File: src/rtl/uart_bus_arbiter_pkg.sv
// Shared AHB-Lite constants and arbiter FSM state type for the UART bus arbiter.
package uart_ahb_pkg;

  localparam logic [1:0] HTRANS_IDLE   = 2'b00;
  localparam logic [1:0] HTRANS_NONSEQ = 2'b10;
  localparam logic [1:0] HRESP_OKAY    = 2'b00;
  localparam logic [1:0] HRESP_ERROR   = 2'b01;
  localparam logic [2:0] HSIZE_WORD    = 3'b010;

  typedef enum logic [1:0] {
    IDLE = 2'b00,
    ADDR = 2'b01,
    DATA = 2'b10,
    DONE = 2'b11
  } arb_state_t;

  function automatic logic [1:0] port_onehot(input logic idx);
    return idx ? 2'b10 : 2'b01;
  endfunction

endpackage

File: src/rtl/uart_bus_arbiter_if.sv
// Requester handshake plus AHB-Lite master signals of the UART bus arbiter.
interface uart_bus_arbiter_if #(
  parameter int unsigned ADDR_W = 32
);
  logic [1:0]          req_valid_i;
  logic [1:0]          req_write_i;
  logic [2*ADDR_W-1:0] req_addr_i;
  logic [63:0]         req_wdata_i;
  logic [1:0]          req_ready_o;
  logic [1:0]          rsp_valid_o;
  logic [31:0]         rsp_rdata_o;
  logic                rsp_err_o;
  logic [ADDR_W-1:0]   HADDR;
  logic                HWRITE;
  logic [1:0]          HTRANS;
  logic [2:0]          HSIZE;
  logic [31:0]         HWDATA;
  logic                HREADY;
  logic [1:0]          HRESP;
  logic [31:0]         HRDATA;
  logic                timeout_o;

  modport master (
    input  req_valid_i, req_write_i, req_addr_i, req_wdata_i,
    input  HREADY, HRESP, HRDATA,
    output req_ready_o, rsp_valid_o, rsp_rdata_o, rsp_err_o,
    output HADDR, HWRITE, HTRANS, HSIZE, HWDATA, timeout_o
  );

  modport slave (
    output req_valid_i, req_write_i, req_addr_i, req_wdata_i,
    output HREADY, HRESP, HRDATA,
    input  req_ready_o, rsp_valid_o, rsp_rdata_o, rsp_err_o,
    input  HADDR, HWRITE, HTRANS, HSIZE, HWDATA, timeout_o
  );
endinterface

File: src/rtl/uart_bus_arbiter_rr_arbiter2.sv
// Two-port round-robin grant; the last-granted pointer starts at port 1 so port 0 wins first.
module rr_arbiter2 (
  input  logic       clk_i,
  input  logic       rst_i,
  input  logic [1:0] i_req,
  input  logic       i_en,
  output logic [1:0] o_grant,
  output logic       o_idx
);
  logic r_last;

  always_comb begin
    o_grant = '0;
    o_idx   = 1'b0;
    if (i_en) begin
      unique case (i_req)
        2'b01: begin o_grant = 2'b01; o_idx = 1'b0; end
        2'b10: begin o_grant = 2'b10; o_idx = 1'b1; end
        2'b11: begin
          o_idx   = ~r_last;
          o_grant = r_last ? 2'b01 : 2'b10;
        end
        default: ;
      endcase
    end
  end

  always_ff @(posedge clk_i) begin
    if (rst_i) begin
      r_last <= 1'b1;
    end else if (i_en && (|i_req)) begin
      r_last <= o_idx;
    end
  end
endmodule

File: src/rtl/uart_bus_arbiter.sv
// Shares one AHB-Lite slave port between two requesters, one single-beat transfer at a time.
module uart_bus_arbiter
  import uart_ahb_pkg::*;
#(
  parameter int unsigned TIMEOUT_CYC = 1024,
  parameter int unsigned ADDR_W      = 32
) (
  input logic                clk_i,
  input logic                rst_i,
  uart_bus_arbiter_if.master bus
);
  localparam logic [15:0] TO_LAST = 16'(TIMEOUT_CYC - 1);

  arb_state_t        r_state, w_state_nxt;
  logic              r_owner, r_write, r_err, r_timeout;
  logic [ADDR_W-1:0] r_addr;
  logic [31:0]       r_wdata, r_rdata;
  logic [15:0]       r_wait;
  logic [1:0]        w_grant;
  logic              w_grant_idx, w_arb_en, w_timeout_hit;

  assign w_arb_en = (r_state == IDLE) && !rst_i;

  rr_arbiter2 u_arb (
    .clk_i   (clk_i),
    .rst_i   (rst_i),
    .i_req   (bus.req_valid_i),
    .i_en    (w_arb_en),
    .o_grant (w_grant),
    .o_idx   (w_grant_idx)
  );

  // Timeout is judged on the cycle that would be the TIMEOUT_CYC-th low cycle; HREADY=1 there wins.
  always_comb begin
    w_state_nxt   = r_state;
    w_timeout_hit = 1'b0;
    unique case (r_state)
      IDLE: if (|bus.req_valid_i) w_state_nxt = ADDR;
      ADDR: w_state_nxt = DATA;
      DATA: begin
        if (bus.HREADY) begin
          w_state_nxt = DONE;
        end else if (r_wait == TO_LAST) begin
          w_state_nxt   = DONE;
          w_timeout_hit = 1'b1;
        end
      end
      DONE: w_state_nxt = IDLE;
      default: w_state_nxt = IDLE;
    endcase
  end

  always_comb begin
    bus.req_ready_o = w_grant;
    bus.HTRANS      = (r_state == ADDR) ? HTRANS_NONSEQ : HTRANS_IDLE;
    bus.HADDR       = r_addr;
    bus.HWRITE      = r_write;
    bus.HSIZE       = HSIZE_WORD;
    bus.HWDATA      = ((r_state == DATA) && r_write) ? r_wdata : '0;
    bus.rsp_valid_o = (r_state == DONE) ? port_onehot(r_owner) : '0;
    bus.rsp_rdata_o = (r_state == DONE) ? r_rdata : '0;
    bus.rsp_err_o   = (r_state == DONE) && r_err;
    bus.timeout_o   = r_timeout;
  end

  always_ff @(posedge clk_i) begin
    if (rst_i) begin
      r_state   <= IDLE;
      r_owner   <= 1'b0;
      r_write   <= 1'b0;
      r_addr    <= '0;
      r_wdata   <= '0;
      r_rdata   <= '0;
      r_err     <= 1'b0;
      r_timeout <= 1'b0;
      r_wait    <= '0;
    end else begin
      r_state <= w_state_nxt;
      unique case (r_state)
        IDLE: begin
          if (|bus.req_valid_i) begin
            r_owner <= w_grant_idx;
            r_write <= bus.req_write_i[w_grant_idx];
            r_addr  <= w_grant_idx ? bus.req_addr_i[2*ADDR_W-1:ADDR_W]
                                   : bus.req_addr_i[ADDR_W-1:0];
            r_wdata <= w_grant_idx ? bus.req_wdata_i[63:32] : bus.req_wdata_i[31:0];
            r_wait  <= '0;
          end
        end
        DATA: begin
          if (bus.HREADY) begin
            r_rdata <= r_write ? '0 : bus.HRDATA;
            r_err   <= (bus.HRESP != HRESP_OKAY);
          end else if (w_timeout_hit) begin
            r_rdata   <= '0;
            r_err     <= 1'b1;
            r_timeout <= 1'b1;
          end else begin
            r_wait <= r_wait + 16'd1;
          end
        end
        default: ;
      endcase
    end
  end
endmodule

File: src/flat_wrapper.sv
// flat-port wrapper written by rule: the top's interface ports become plain ports
module uart_bus_arbiter_flat import uart_ahb_pkg::*;
#(
  parameter int unsigned TIMEOUT_CYC = 1024,
  parameter int unsigned ADDR_W      = 32
)
  (clk_i, rst_i, bus_req_valid_i, bus_req_write_i, bus_req_addr_i, bus_req_wdata_i, bus_HREADY, bus_HRESP, bus_HRDATA, bus_req_ready_o, bus_rsp_valid_o, bus_rsp_rdata_o, bus_rsp_err_o, bus_HADDR, bus_HWRITE, bus_HTRANS, bus_HSIZE, bus_HWDATA, bus_timeout_o);
  uart_bus_arbiter_if #(.ADDR_W(ADDR_W)) bus_i ();
  input logic clk_i;
  input logic rst_i;
  input wire logic [$bits(bus_i.req_valid_i)-1:0] bus_req_valid_i;
  input wire logic [$bits(bus_i.req_write_i)-1:0] bus_req_write_i;
  input wire logic [$bits(bus_i.req_addr_i)-1:0] bus_req_addr_i;
  input wire logic [$bits(bus_i.req_wdata_i)-1:0] bus_req_wdata_i;
  input wire logic [$bits(bus_i.HREADY)-1:0] bus_HREADY;
  input wire logic [$bits(bus_i.HRESP)-1:0] bus_HRESP;
  input wire logic [$bits(bus_i.HRDATA)-1:0] bus_HRDATA;
  output wire logic [$bits(bus_i.req_ready_o)-1:0] bus_req_ready_o;
  output wire logic [$bits(bus_i.rsp_valid_o)-1:0] bus_rsp_valid_o;
  output wire logic [$bits(bus_i.rsp_rdata_o)-1:0] bus_rsp_rdata_o;
  output wire logic [$bits(bus_i.rsp_err_o)-1:0] bus_rsp_err_o;
  output wire logic [$bits(bus_i.HADDR)-1:0] bus_HADDR;
  output wire logic [$bits(bus_i.HWRITE)-1:0] bus_HWRITE;
  output wire logic [$bits(bus_i.HTRANS)-1:0] bus_HTRANS;
  output wire logic [$bits(bus_i.HSIZE)-1:0] bus_HSIZE;
  output wire logic [$bits(bus_i.HWDATA)-1:0] bus_HWDATA;
  output wire logic [$bits(bus_i.timeout_o)-1:0] bus_timeout_o;
  assign bus_i.req_valid_i = bus_req_valid_i;
  assign bus_i.req_write_i = bus_req_write_i;
  assign bus_i.req_addr_i = bus_req_addr_i;
  assign bus_i.req_wdata_i = bus_req_wdata_i;
  assign bus_i.HREADY = bus_HREADY;
  assign bus_i.HRESP = bus_HRESP;
  assign bus_i.HRDATA = bus_HRDATA;
  assign bus_req_ready_o = bus_i.req_ready_o;
  assign bus_rsp_valid_o = bus_i.rsp_valid_o;
  assign bus_rsp_rdata_o = bus_i.rsp_rdata_o;
  assign bus_rsp_err_o = bus_i.rsp_err_o;
  assign bus_HADDR = bus_i.HADDR;
  assign bus_HWRITE = bus_i.HWRITE;
  assign bus_HTRANS = bus_i.HTRANS;
  assign bus_HSIZE = bus_i.HSIZE;
  assign bus_HWDATA = bus_i.HWDATA;
  assign bus_timeout_o = bus_i.timeout_o;
  uart_bus_arbiter #(.TIMEOUT_CYC(TIMEOUT_CYC), .ADDR_W(ADDR_W)) u_core (.clk_i(clk_i), .rst_i(rst_i), .bus(bus_i));
endmodule
File: config.mk
export PLATFORM = ihp-sg13g2
export DESIGN_NAME = uart_bus_arbiter_flat
export DESIGN_NICKNAME = d
export VERILOG_FILES = /design/src/rtl/uart_bus_arbiter_pkg.sv /design/src/rtl/uart_bus_arbiter_if.sv /design/src/rtl/uart_bus_arbiter_rr_arbiter2.sv /design/src/rtl/uart_bus_arbiter.sv /design/src/flat_wrapper.sv
export SDC_FILE = /design/constraint.sdc
export NUM_CORES = 1
export LEC_CHECK = 0
export ABC_AREA = 1
export BUFFER_PORTS_ARGS = -buffer_cell sg13g2_buf_2
export CAP_MARGIN = 10
export CELL_PAD_IN_SITES_DETAIL_PLACEMENT = 1
export CELL_PAD_IN_SITES_GLOBAL_PLACEMENT = 1
export CORE_MARGIN = 17
export CORE_UTILIZATION = 37
export CTS_CLUSTER_DIAMETER = 100
export CTS_CLUSTER_SIZE = 8
export DETAILED_ROUTE_END_ITERATION = 10
export PLACE_DENSITY = 0.79
export SYNTH_ARGS = -nofsm -noshare
export SYNTH_HDL_FRONTEND = slang
export SYNTH_SLANG_ARGS = --single-unit
File: constraint.sdc
create_clock -name clk_i -period 1.66 [get_ports clk_i]
set_clock_uncertainty 0.1 [all_clocks]
set_input_delay 0 -clock clk_i [delete_from_list [all_inputs] [get_ports clk_i]]
set_output_delay 0 -clock clk_i [all_outputs]
set_load 0.02 [all_outputs]
==> results of run 1 <==
==> flip-flops by register name (all words and copies together), names as in the netlist <==
signal / cells
u_core.r_err: 1
u_core.bus.HADDR: 32
u_core.bus.HWRITE: 1
u_core.r_owner: 1
u_core.r_state: 2
u_core.r_rdata: 32
u_core.r_wdata: 32
u_core.r_wait: 16
u_core.bus.timeout_o: 1
u_core.u_arb.r_last: 1
==> cells in the mapped netlist, types with 2 or more instances <==
library cell	number	area [um^2]
inv_1	156	849
o21ai_1	139	1260
dfrbpq_1	119	5830
a21oi_1	108	980
nor2_1	83	602
nor3_1	41	372
buf_1	39	283
nor2b_1	38	345
nand2_1	30	218
buf_2	9	81.6
nand3_1	6	54.4
buf_4	4	58.1
buf_8	4	94.3
and3_1	3	38.1
nand4_1	3	32.7
nand2b_1	2	18.1
nor3_2	2	32.7
nor4_2	2	43.5
==> power groups by stage <==
stage | combinational, mW | sequential (mW) | clock, mW
2_1_floorplan | 0.460 | 4.35 | 0
3_3_place_gp | 0.889 | 4.31 | 0
3_5_place_dp | 0.909 | 4.31 | 0
4_1_cts | 1.17 | 4.29 | 4.04
5_1_grt | 1.43 | 4.32 | 4.32
6_report | 1.33 | 4.31 | 4.15
==> per-stage QoR <==
| stage | TNS, ps | std cells | worst slack, ps | instance area [um^2] |
|---|---|---|---|---|
| 6_report | 0 | 1456 | 82.5 | 19200 |
| 5_1_grt | -120 | 1456 | -29.8 | 19200 |
| 4_1_cts | 0 | 1442 | 15.1 | 19100 |
| 3_5_place_dp | 0 | 1214 | 69.1 | 14800 |
| 3_3_place_gp | 0 | 1214 | 174 | 14800 |
| 2_1_floorplan | 0 | 917 | 413 | 12200 |
==> worst max-delay path: stages (launching register included) <==
cell and delay (ps):
dfrbpq_1 210, nor2_1 100, o21ai_1 150, nor2_1 130
inv_1 110, buf_2 150, buf_1 150, a21oi_1 150
o21ai_1 130, o21ai_1 70
==> layout make-up <==
class,count,area [um^2],share of cell area (%)
repair buffers,537,6020,31.3
inverters,158,873,4.54
tie cells,123,893,4.64
flip-flops and latches,119,5830,30.3
clock buffers,49,1500,7.82
clock inverters,9,49.0,0.255
multi-input cells,461,4050,21.1
==> cell families after synthesis <==
family | after synthesis | share of synthesized area [%]
simple gates | 213 | 15.9
flops | 119 | 51.7
compound gates | 248 | 20.0
buf+inv | 214 | 12.3
other cells | 2 | 0.129
==> timing repair <==
action | CTS | global route
hold endpoints to repair | 105 | 0
resized for setup | 0 | 16
endpoints found under the setup margin | 0 | 126
hold buffers | 170 | 0
setup buffers | 0 | 15
==> path summary, 6_finish.rpt <==
check | startpoint | end | slack [ps]
worst min register to register | u_core.r_wait[2] | u_core.r_wait[2] | 180
worst max-delay path | u_core.r_state[1] | u_core.bus.HADDR[9] | 80
worst max register to register | u_core.r_state[1] | u_core.bus.HADDR[9] | 80
worst min-delay path | bus_HRDATA[5] | u_core.r_rdata[5] | 110
==> metal layers <==
layer	part of all wire (%)	vias up	GRT usage, %	wire (um)
Metal5	0.18	-	0	91
Metal4	11	6	2.40	5530
Metal3	37	520	19.2	19100
Metal2	52	4176	38.7	26300
Metal1	-	3817	-	-
==> cells in the final DEF, fill, tap and decap left out, types with 4 or more instances in the layout <==
cell / count
a21oi_1: 108
inv_2: 4
nand3_1: 6
buf_8: 34
nor2_1: 83
tiehi: 120
buf_2: 293
nor2b_1: 38
nand2_1: 28
o21ai_1: 139
inv_1: 162
buf_4: 6
buf_1: 68
buf_16: 16
dlygate4sd3_1: 169
dfrbpq_1: 119
nor3_1: 41
==> results.yml, run 1 <==
synthesis:
  synthFlopType: "dfrbpq_1"
  synth_cell_types: 26
  synthCells: 796
  netlist_area_mm2: 0.0113
  synth_area_per_cell_um2: 14.2
  yosysWarnings: 1
  synth_seq_cells: 119
  seq_area_frac_synth_pct: 51.7
critical_path:
  start_kind: "flop"
  cp_max_fo: 7
  crit_arrival_ps: 1710
  r2r_cells: 9
  endpoint_kind: "flop"
  cp.required_ps: 1790
  worstSetupPathType: "reg2reg"
cts:
  cts.sinks: 119
  clock_path_buffers: 3
  clkTransAtPathRegs_ps: 30
  htreeDepth: 5
  numCtsBuffers: 49
  root_buffer: "buf_8"
  clk-insertion-delay-late_ps: 370
  cts_tree: "built"
grt:
  track_usage_pct: 14.5
  grt_pass1_wl_um: 68600
  grt_pass1_vias: 8486
  grt_overflow_total: 0
  grt_max_degree: 17
  antenna_found_initial: 0
layout:
  final_util_pct: 64.9
  syn2layout_area_growth_pct: 70.5
  fin_nets: 1618
  drive_gt1_share_pct: 24.9
  n_fill_cell: 2055
  num_antenna_cells: 0
outcome:
  status: "finished, violations left"
  violations: "fanout limit"
sta:
  hold-worst-slack_ps: 108
  post-route-period-util_pct: 95.0
  max_slew_margin_pct: 85.2
  hold_viol_final: 0
  setup_viol: 0
  fmax_ghz: 0.634
  drv_fanout: 1
  min_period_ps: 1580
  tightestPinTransition_ps: 372
  slew_violations: 0
floorplanning:
  nWellTaps: 0
  start_util_pct: 38.0
  dieWidth_um: 209
  core_area_mm2: 0.0296
  fp-row-count: 45
  fp.dieH_um: 209
  ios: 277
  dieArea_mm2: 0.0435
pwr:
  pwr-share-comb_pct: 13.6
  swShare_pct: 21.8
  power.leakage_nw: 638
  seq_power_share_pct: 44.0
  p_total_mw: 9.79
  internal_power_mw: 7.66
  p_clk_share_pct: 42.4
  p_switching_mw: 2.13
  peakVddDrop_v: 0.0154
  p_per_area_mw_per_mm2: 510
worst_hold_path:
  hold_depth: 4
  holdCritPathClass: "in2reg"
drt:
  post_drt_wl_per_cell_um: 35.0
  viasPerCell: 5.85
  drtIter0Drc: 727
  final_antenna_net_count: 0
  vias: 8519
  drt_first_pass_iters: 5
  drt_wl_total_um: 51000
  drc: 0
placed_design:
  gp_congestion: 0.600
  portBuffers: 272
  dp_hpwl_um: 26200
run:
  drv_cap: 0
Power figures use the tool's default switching activity.
==> run 2: changes to the inputs <==
--- a/config.mk
+++ b/config.mk
@@ -16,6 +16,7 @@
 export CTS_CLUSTER_SIZE = 8
 export DETAILED_ROUTE_END_ITERATION = 10
 export PLACE_DENSITY = 0.79
+export REMOVE_ABC_BUFFERS = 1
 export SYNTH_ARGS = -nofsm -noshare
 export SYNTH_HDL_FRONTEND = slang
 export SYNTH_SLANG_ARGS = --single-unit
==> run 2 against run 1 <==
The run still ends with fanout limit unresolved; final area rose by 0.25%; sequential share of layout area decreased by 0.065 points; critical path type unchanged; register-to-register slack lost 70 ps; core utilization is 0.16 points higher.
==> results.yml, run 2 (same netlist as run 1, synthesis figures left out) <==
layout:
  drive_gt1_share_pct: 25.7
  final_cell_area_mm2: 0.0193
  n_fill_cell: 2041
  layout_common_cells: "295 x buf_2, 169 x dlygate4sd3_1, 162 x inv_1"
  regArea_mm2: 0.00583
  syn2layout_area_growth_pct: 70.9
  mostFrequentLayoutCell: "buf_2"
  num_antenna_cells: 0
  stdcell_count: 1454
  fin_nets: 1616
  multiInputGateArea_mm2: 0.00408
drt:
  viasPerCell: 5.74
  drt_first_pass_iters: 5
  vias: 8352
  drc: 0
  final_antenna_net_count: 0
  post_drt_wl_per_cell_um: 34.5
  drt_wl_total_um: 50200
  drtIter0Drc: 851
sta:
  setup_viol: 0
  hold_viol_final: 0
  max_slew_margin_pct: 85.6
  tightestPinTransition_ps: 361
  post-route-period-util_pct: 99.4
  slew_violations: 0
  fmax_ghz: 0.606
  drv_fanout: 1
  min_period_ps: 1650
floorplanning:
  fp.dieH_um: 209
  ios: 277
  nWellTaps: 0
  start_util_pct: 38.0
  fp-row-count: 45
  dieWidth_um: 209
  dieArea_mm2: 0.0435
  core_area_mm2: 0.0296
placed_design:
  portBuffers: 272
  gp_congestion: 0.598
  dp_hpwl_um: 26100
  dp.cells: 1219
  place_area_mm2: 0.0148
grt:
  track_usage_pct: 14.2
  grt_overflow_total: 0
  grt_max_degree: 17
  grt_pass1_vias: 8626
  antenna_found_initial: 0
  grt_pass1_wl_um: 68300
outcome:
  violations: "fanout limit"
  status: "finished, violations left"
critical_path:
  r2r-end: "u_core.r_wdata[31]"
  r2r_slack_ps: 9
  endpoint: "u_core.r_wdata[31]"
  r2r-start: "u_core.u_arb.r_last"
  cp_max_fo: 7
  worstSetupPathType: "reg2reg"
  cp.required_ps: 1790
  crit_start: "u_core.u_arb.r_last"
  r2r_cells: 7
  crit_arrival_ps: 1780
  endpoint_kind: "flop"
  start_kind: "flop"
cts:
  root_buffer: "buf_8"
  numCtsBuffers: 49
  clkTransAtPathRegs_ps: 30
  clock_path_buffers: 3
  cts.sinks: 119
  clk-insertion-delay-late_ps: 360
  cts_tree: "built"
  htreeDepth: 5
run:
  drv_cap: 0
worst_hold_path:
  holdCritPathClass: "in2reg"
pwr:
  p_per_area_mw_per_mm2: 507
  power.leakage_nw: 640
  peakVddDrop_v: 0.00670
==> run 2: how the worst min path moves through the flow <==
| stage | cells past startpoint | startpoint | endpoint | slack, ps |
|---|---|---|---|---|
| 3_3_place_gp | 3 | bus_HRDATA[24] | u_core.r_rdata[24] | 90 |
| 4_1_cts | 4 | bus_HRDATA[23] | u_core.r_rdata[23] | 70 |
| 6_report | 4 | bus_HRDATA[10] | u_core.r_rdata[10] | 100 |
| 5_1_grt | 4 | bus_HRDATA[14] | u_core.r_rdata[14] | 80 |
| 2_1_floorplan | 1 | rst_i | u_core.bus.timeout_o | -50 |
| 3_5_place_dp | 3 | bus_HRDATA[10] | u_core.r_rdata[10] | 90 |
==> run 2: worst max-delay path, stage by stage (launching register included) <==
cell and delay, ps:
dfrbpq_1 190, a21o_1 220, buf_1 220, buf_1 230, buf_1 220, a21oi_1 140
o21ai_1 100, o21ai_1 100
==> run 2: metrics by stage <==
step | TNS, ps | total power, mW | hold slack (ps) | util (%) | worst slack (ps)
finish | 0 | 9.78 | 100 | 65.0 | 9.39
global route | -1230 | 10.0 | 77.0 | 65.0 | -75.4
CTS | 0 | 9.49 | 73.6 | 64.6 | 28.8
detailed placement | 0 | 5.23 | 91.3 | 50.0 | 99.9
global placement | 0 | 5.20 | 89.4 | 50.0 | 176
floorplan | -56350 | 4.75 | -47.3 | - | -812
==> run 2: cell type report <==
type	count	area share (%)
clock buffer	49	7.81
sequential	119	30.3
clock inverter	9	0.254
multi-input combinational	461	21.2
inverter	158	4.55
timing repair buffer	535	31.3
tie	123	4.63
==> run 2: layer usage <==
layer,global-route usage (%),routed length (um)
Metal5,0,41
Metal4,1.93,4280
Metal3,20.1,19500
Metal2,36.7,26400
==> run 2: where the power goes <==
| part | internal (mW) | switching (mW) |
|---|---|---|
| logic | 0.585 | 0.758 |
| clock network | 2.87 | 1.25 |
| registers | 4.21 | 0.0982 |
| total | 7.67 | 2.11 |
==> run 2: repair_timing <==
| item | CTS | global route |
|---|---|---|
| hold endpoints to repair | 110 | 0 |
| cloned | 0 | 0 |
| hold buffers | 169 | 0 |
| pin swaps | 0 | 5 |
| resized for setup | 1 | 19 |
| setup endpoints to repair | 27 | 78 |
| setup buffers | 0 | 8 |
==> run 3: changes to the inputs <==
--- a/config.mk
+++ b/config.mk
@@ -16,6 +16,7 @@
 export CTS_CLUSTER_SIZE = 8
 export DETAILED_ROUTE_END_ITERATION = 10
 export PLACE_DENSITY = 0.79
+export RECOVER_POWER = 50
 export REMOVE_ABC_BUFFERS = 1
 export SYNTH_ARGS = -nofsm -noshare
 export SYNTH_HDL_FRONTEND = slang
==> run 3 against run 2 <==
The run still ends with fanout limit unresolved; first-iteration DRC count down 9.4%; count of clock-buffer cells in the layout did not move; fmax rose by 1.7%; largest cell class unchanged; register-to-register slack gained 30 ps.
==> results.yml, run 3 (same netlist as run 1, synthesis figures left out) <==
grt:
  grt_max_degree: 17
  grt_overflow_total: 0
  antenna_found_initial: 0
  grt_pass1_vias: 8626
  grt_pass1_wl_um: 68300
  track_usage_pct: 14.2
cts:
  htreeDepth: 5
  cts.sinks: 119
  cts_tree: "built"
  clk-insertion-delay-late_ps: 360
  numCtsBuffers: 49
  clock_path_buffers: 3
  clkTransAtPathRegs_ps: 30
  root_buffer: "buf_8"
drt:
  vias: 8415
  drc: 0
  drt_wl_total_um: 50200
  final_antenna_net_count: 0
  drtIter0Drc: 771
  drt_first_pass_iters: 4
  viasPerCell: 5.79
  post_drt_wl_per_cell_um: 34.5
critical_path:
  cp.required_ps: 1790
  cp_max_fo: 7
  start_kind: "flop"
  r2r_slack_ps: 40
  crit_arrival_ps: 1750
  worstSetupPathType: "reg2reg"
  endpoint_kind: "flop"
layout:
  fin_nets: 1616
  multiInputGateArea_mm2: 0.00408
  layout_common_cells: "257 x buf_2, 169 x dlygate4sd3_1, 163 x inv_1"
  regArea_mm2: 0.00583
  num_antenna_cells: 0
  n_fill_cell: 2061
  mostFrequentLayoutCell: "buf_2"
  syn2layout_area_growth_pct: 70.3
  final_cell_area_mm2: 0.0192
  drive_gt1_share_pct: 23.0
sta:
  max_slew_margin_pct: 85.5
  setup_tns_ps: 0
  hold_viol_final: 0
  setup_viol: 0
  tightestPinTransition_ps: 363
  min_period_ps: 1620
  hold-worst-slack_ps: 101
  slew_violations: 0
  fmax_ghz: 0.616
  finalWorstSetupSlack_ps: 36.4
  post-route-period-util_pct: 97.8
  drv_fanout: 1
placed_design:
  place_area_mm2: 0.0148
  gp_congestion: 0.598
  portBuffers: 272
  place_ws_ps: 99.9
  dp_hpwl_um: 26100
floorplanning:
  fp-row-count: 45
  ios: 277
  start_util_pct: 38.0
  dieArea_mm2: 0.0435
  dieWidth_um: 209
  core_area_mm2: 0.0296
  fp.dieH_um: 209
  nWellTaps: 0
outcome:
  violations: "fanout limit"
  status: "finished, violations left"
pwr:
  power.leakage_nw: 641
  p_total_mw: 9.75
  p_per_area_mw_per_mm2: 508
  peakVddDrop_v: 0.00667
worst_hold_path:
  holdCritPathClass: "in2reg"
run:
  drv_cap: 0
run 3: cell types whose count changed in the layout (fill, tap and decap cells not counted):
cell / change
buf_2: -38
inv_1: +1
buf_1: +38
inv_2: -1
run 3: layout make-up:
type / count / share of cell area [%]
Multi-Input combinational cell: 461 / 21.2
Tie cell: 123 / 4.65
Timing Repair Buffer: 535 / 31.1
Clock inverter: 9 / 0.255
Clock buffer: 49 / 7.83
Sequential cell: 119 / 30.4
Inverter: 158 / 4.55
run 3: through the flow:
stage | utilization, % | std cells
6_report | 64.8 | 1454
5_1_grt | 64.8 | 1454
4_1_cts | 64.6 | 1446
3_5_place_dp | 50.0 | 1219
3_3_place_gp | 50.0 | 1219
2_1_floorplan | - | 861
run 3: repair_timing:
item,CTS,global route
endpoints found under the hold margin,110,0
resized for setup,1,19
setup endpoints to repair,27,78
setup buffers,0,8
pin swaps,0,5
hold buffers,169,0
run 3: final timing paths:
path / from / to / cells past startpoint
setup / recovery: u_core.u_arb.r_last / u_core.r_wdata[31] / 7
hold / removal: bus_HRDATA[10] / u_core.r_rdata[10] / 4
setup reg to reg: u_core.u_arb.r_last / u_core.r_wdata[31] / 7
hold reg to reg: u_core.bus.HADDR[25] / u_core.bus.HADDR[25] / 2
run 3: where the power goes:
group,total [mW],internal [mW],switching (mW)
Sequential,4.31,4.21,0.0982
Combinational,1.32,0.564,0.756
Clock,4.12,2.87,1.25
Total,9.75,7.65,2.10
run 3: per-layer routing:
layer | vias up | wire, um | share of wire (%) | track usage (%)
Metal2 | 4097 | 25900 | 52 | 36.7
Metal5 | - | 88 | 0.18 | 0
Metal3 | 488 | 19500 | 39 | 20.1
Metal4 | 10 | 4720 | 9.4 | 1.93
Metal1 | 3820 | - | - | -
run 3: worst max-delay path: stages (launching register included):
cell      delay, ps
dfrbpq_1        190
a21o_1          210
buf_1           200
buf_1           210
buf_1           230
a21oi_1         140
o21ai_1         100
o21ai_1         110
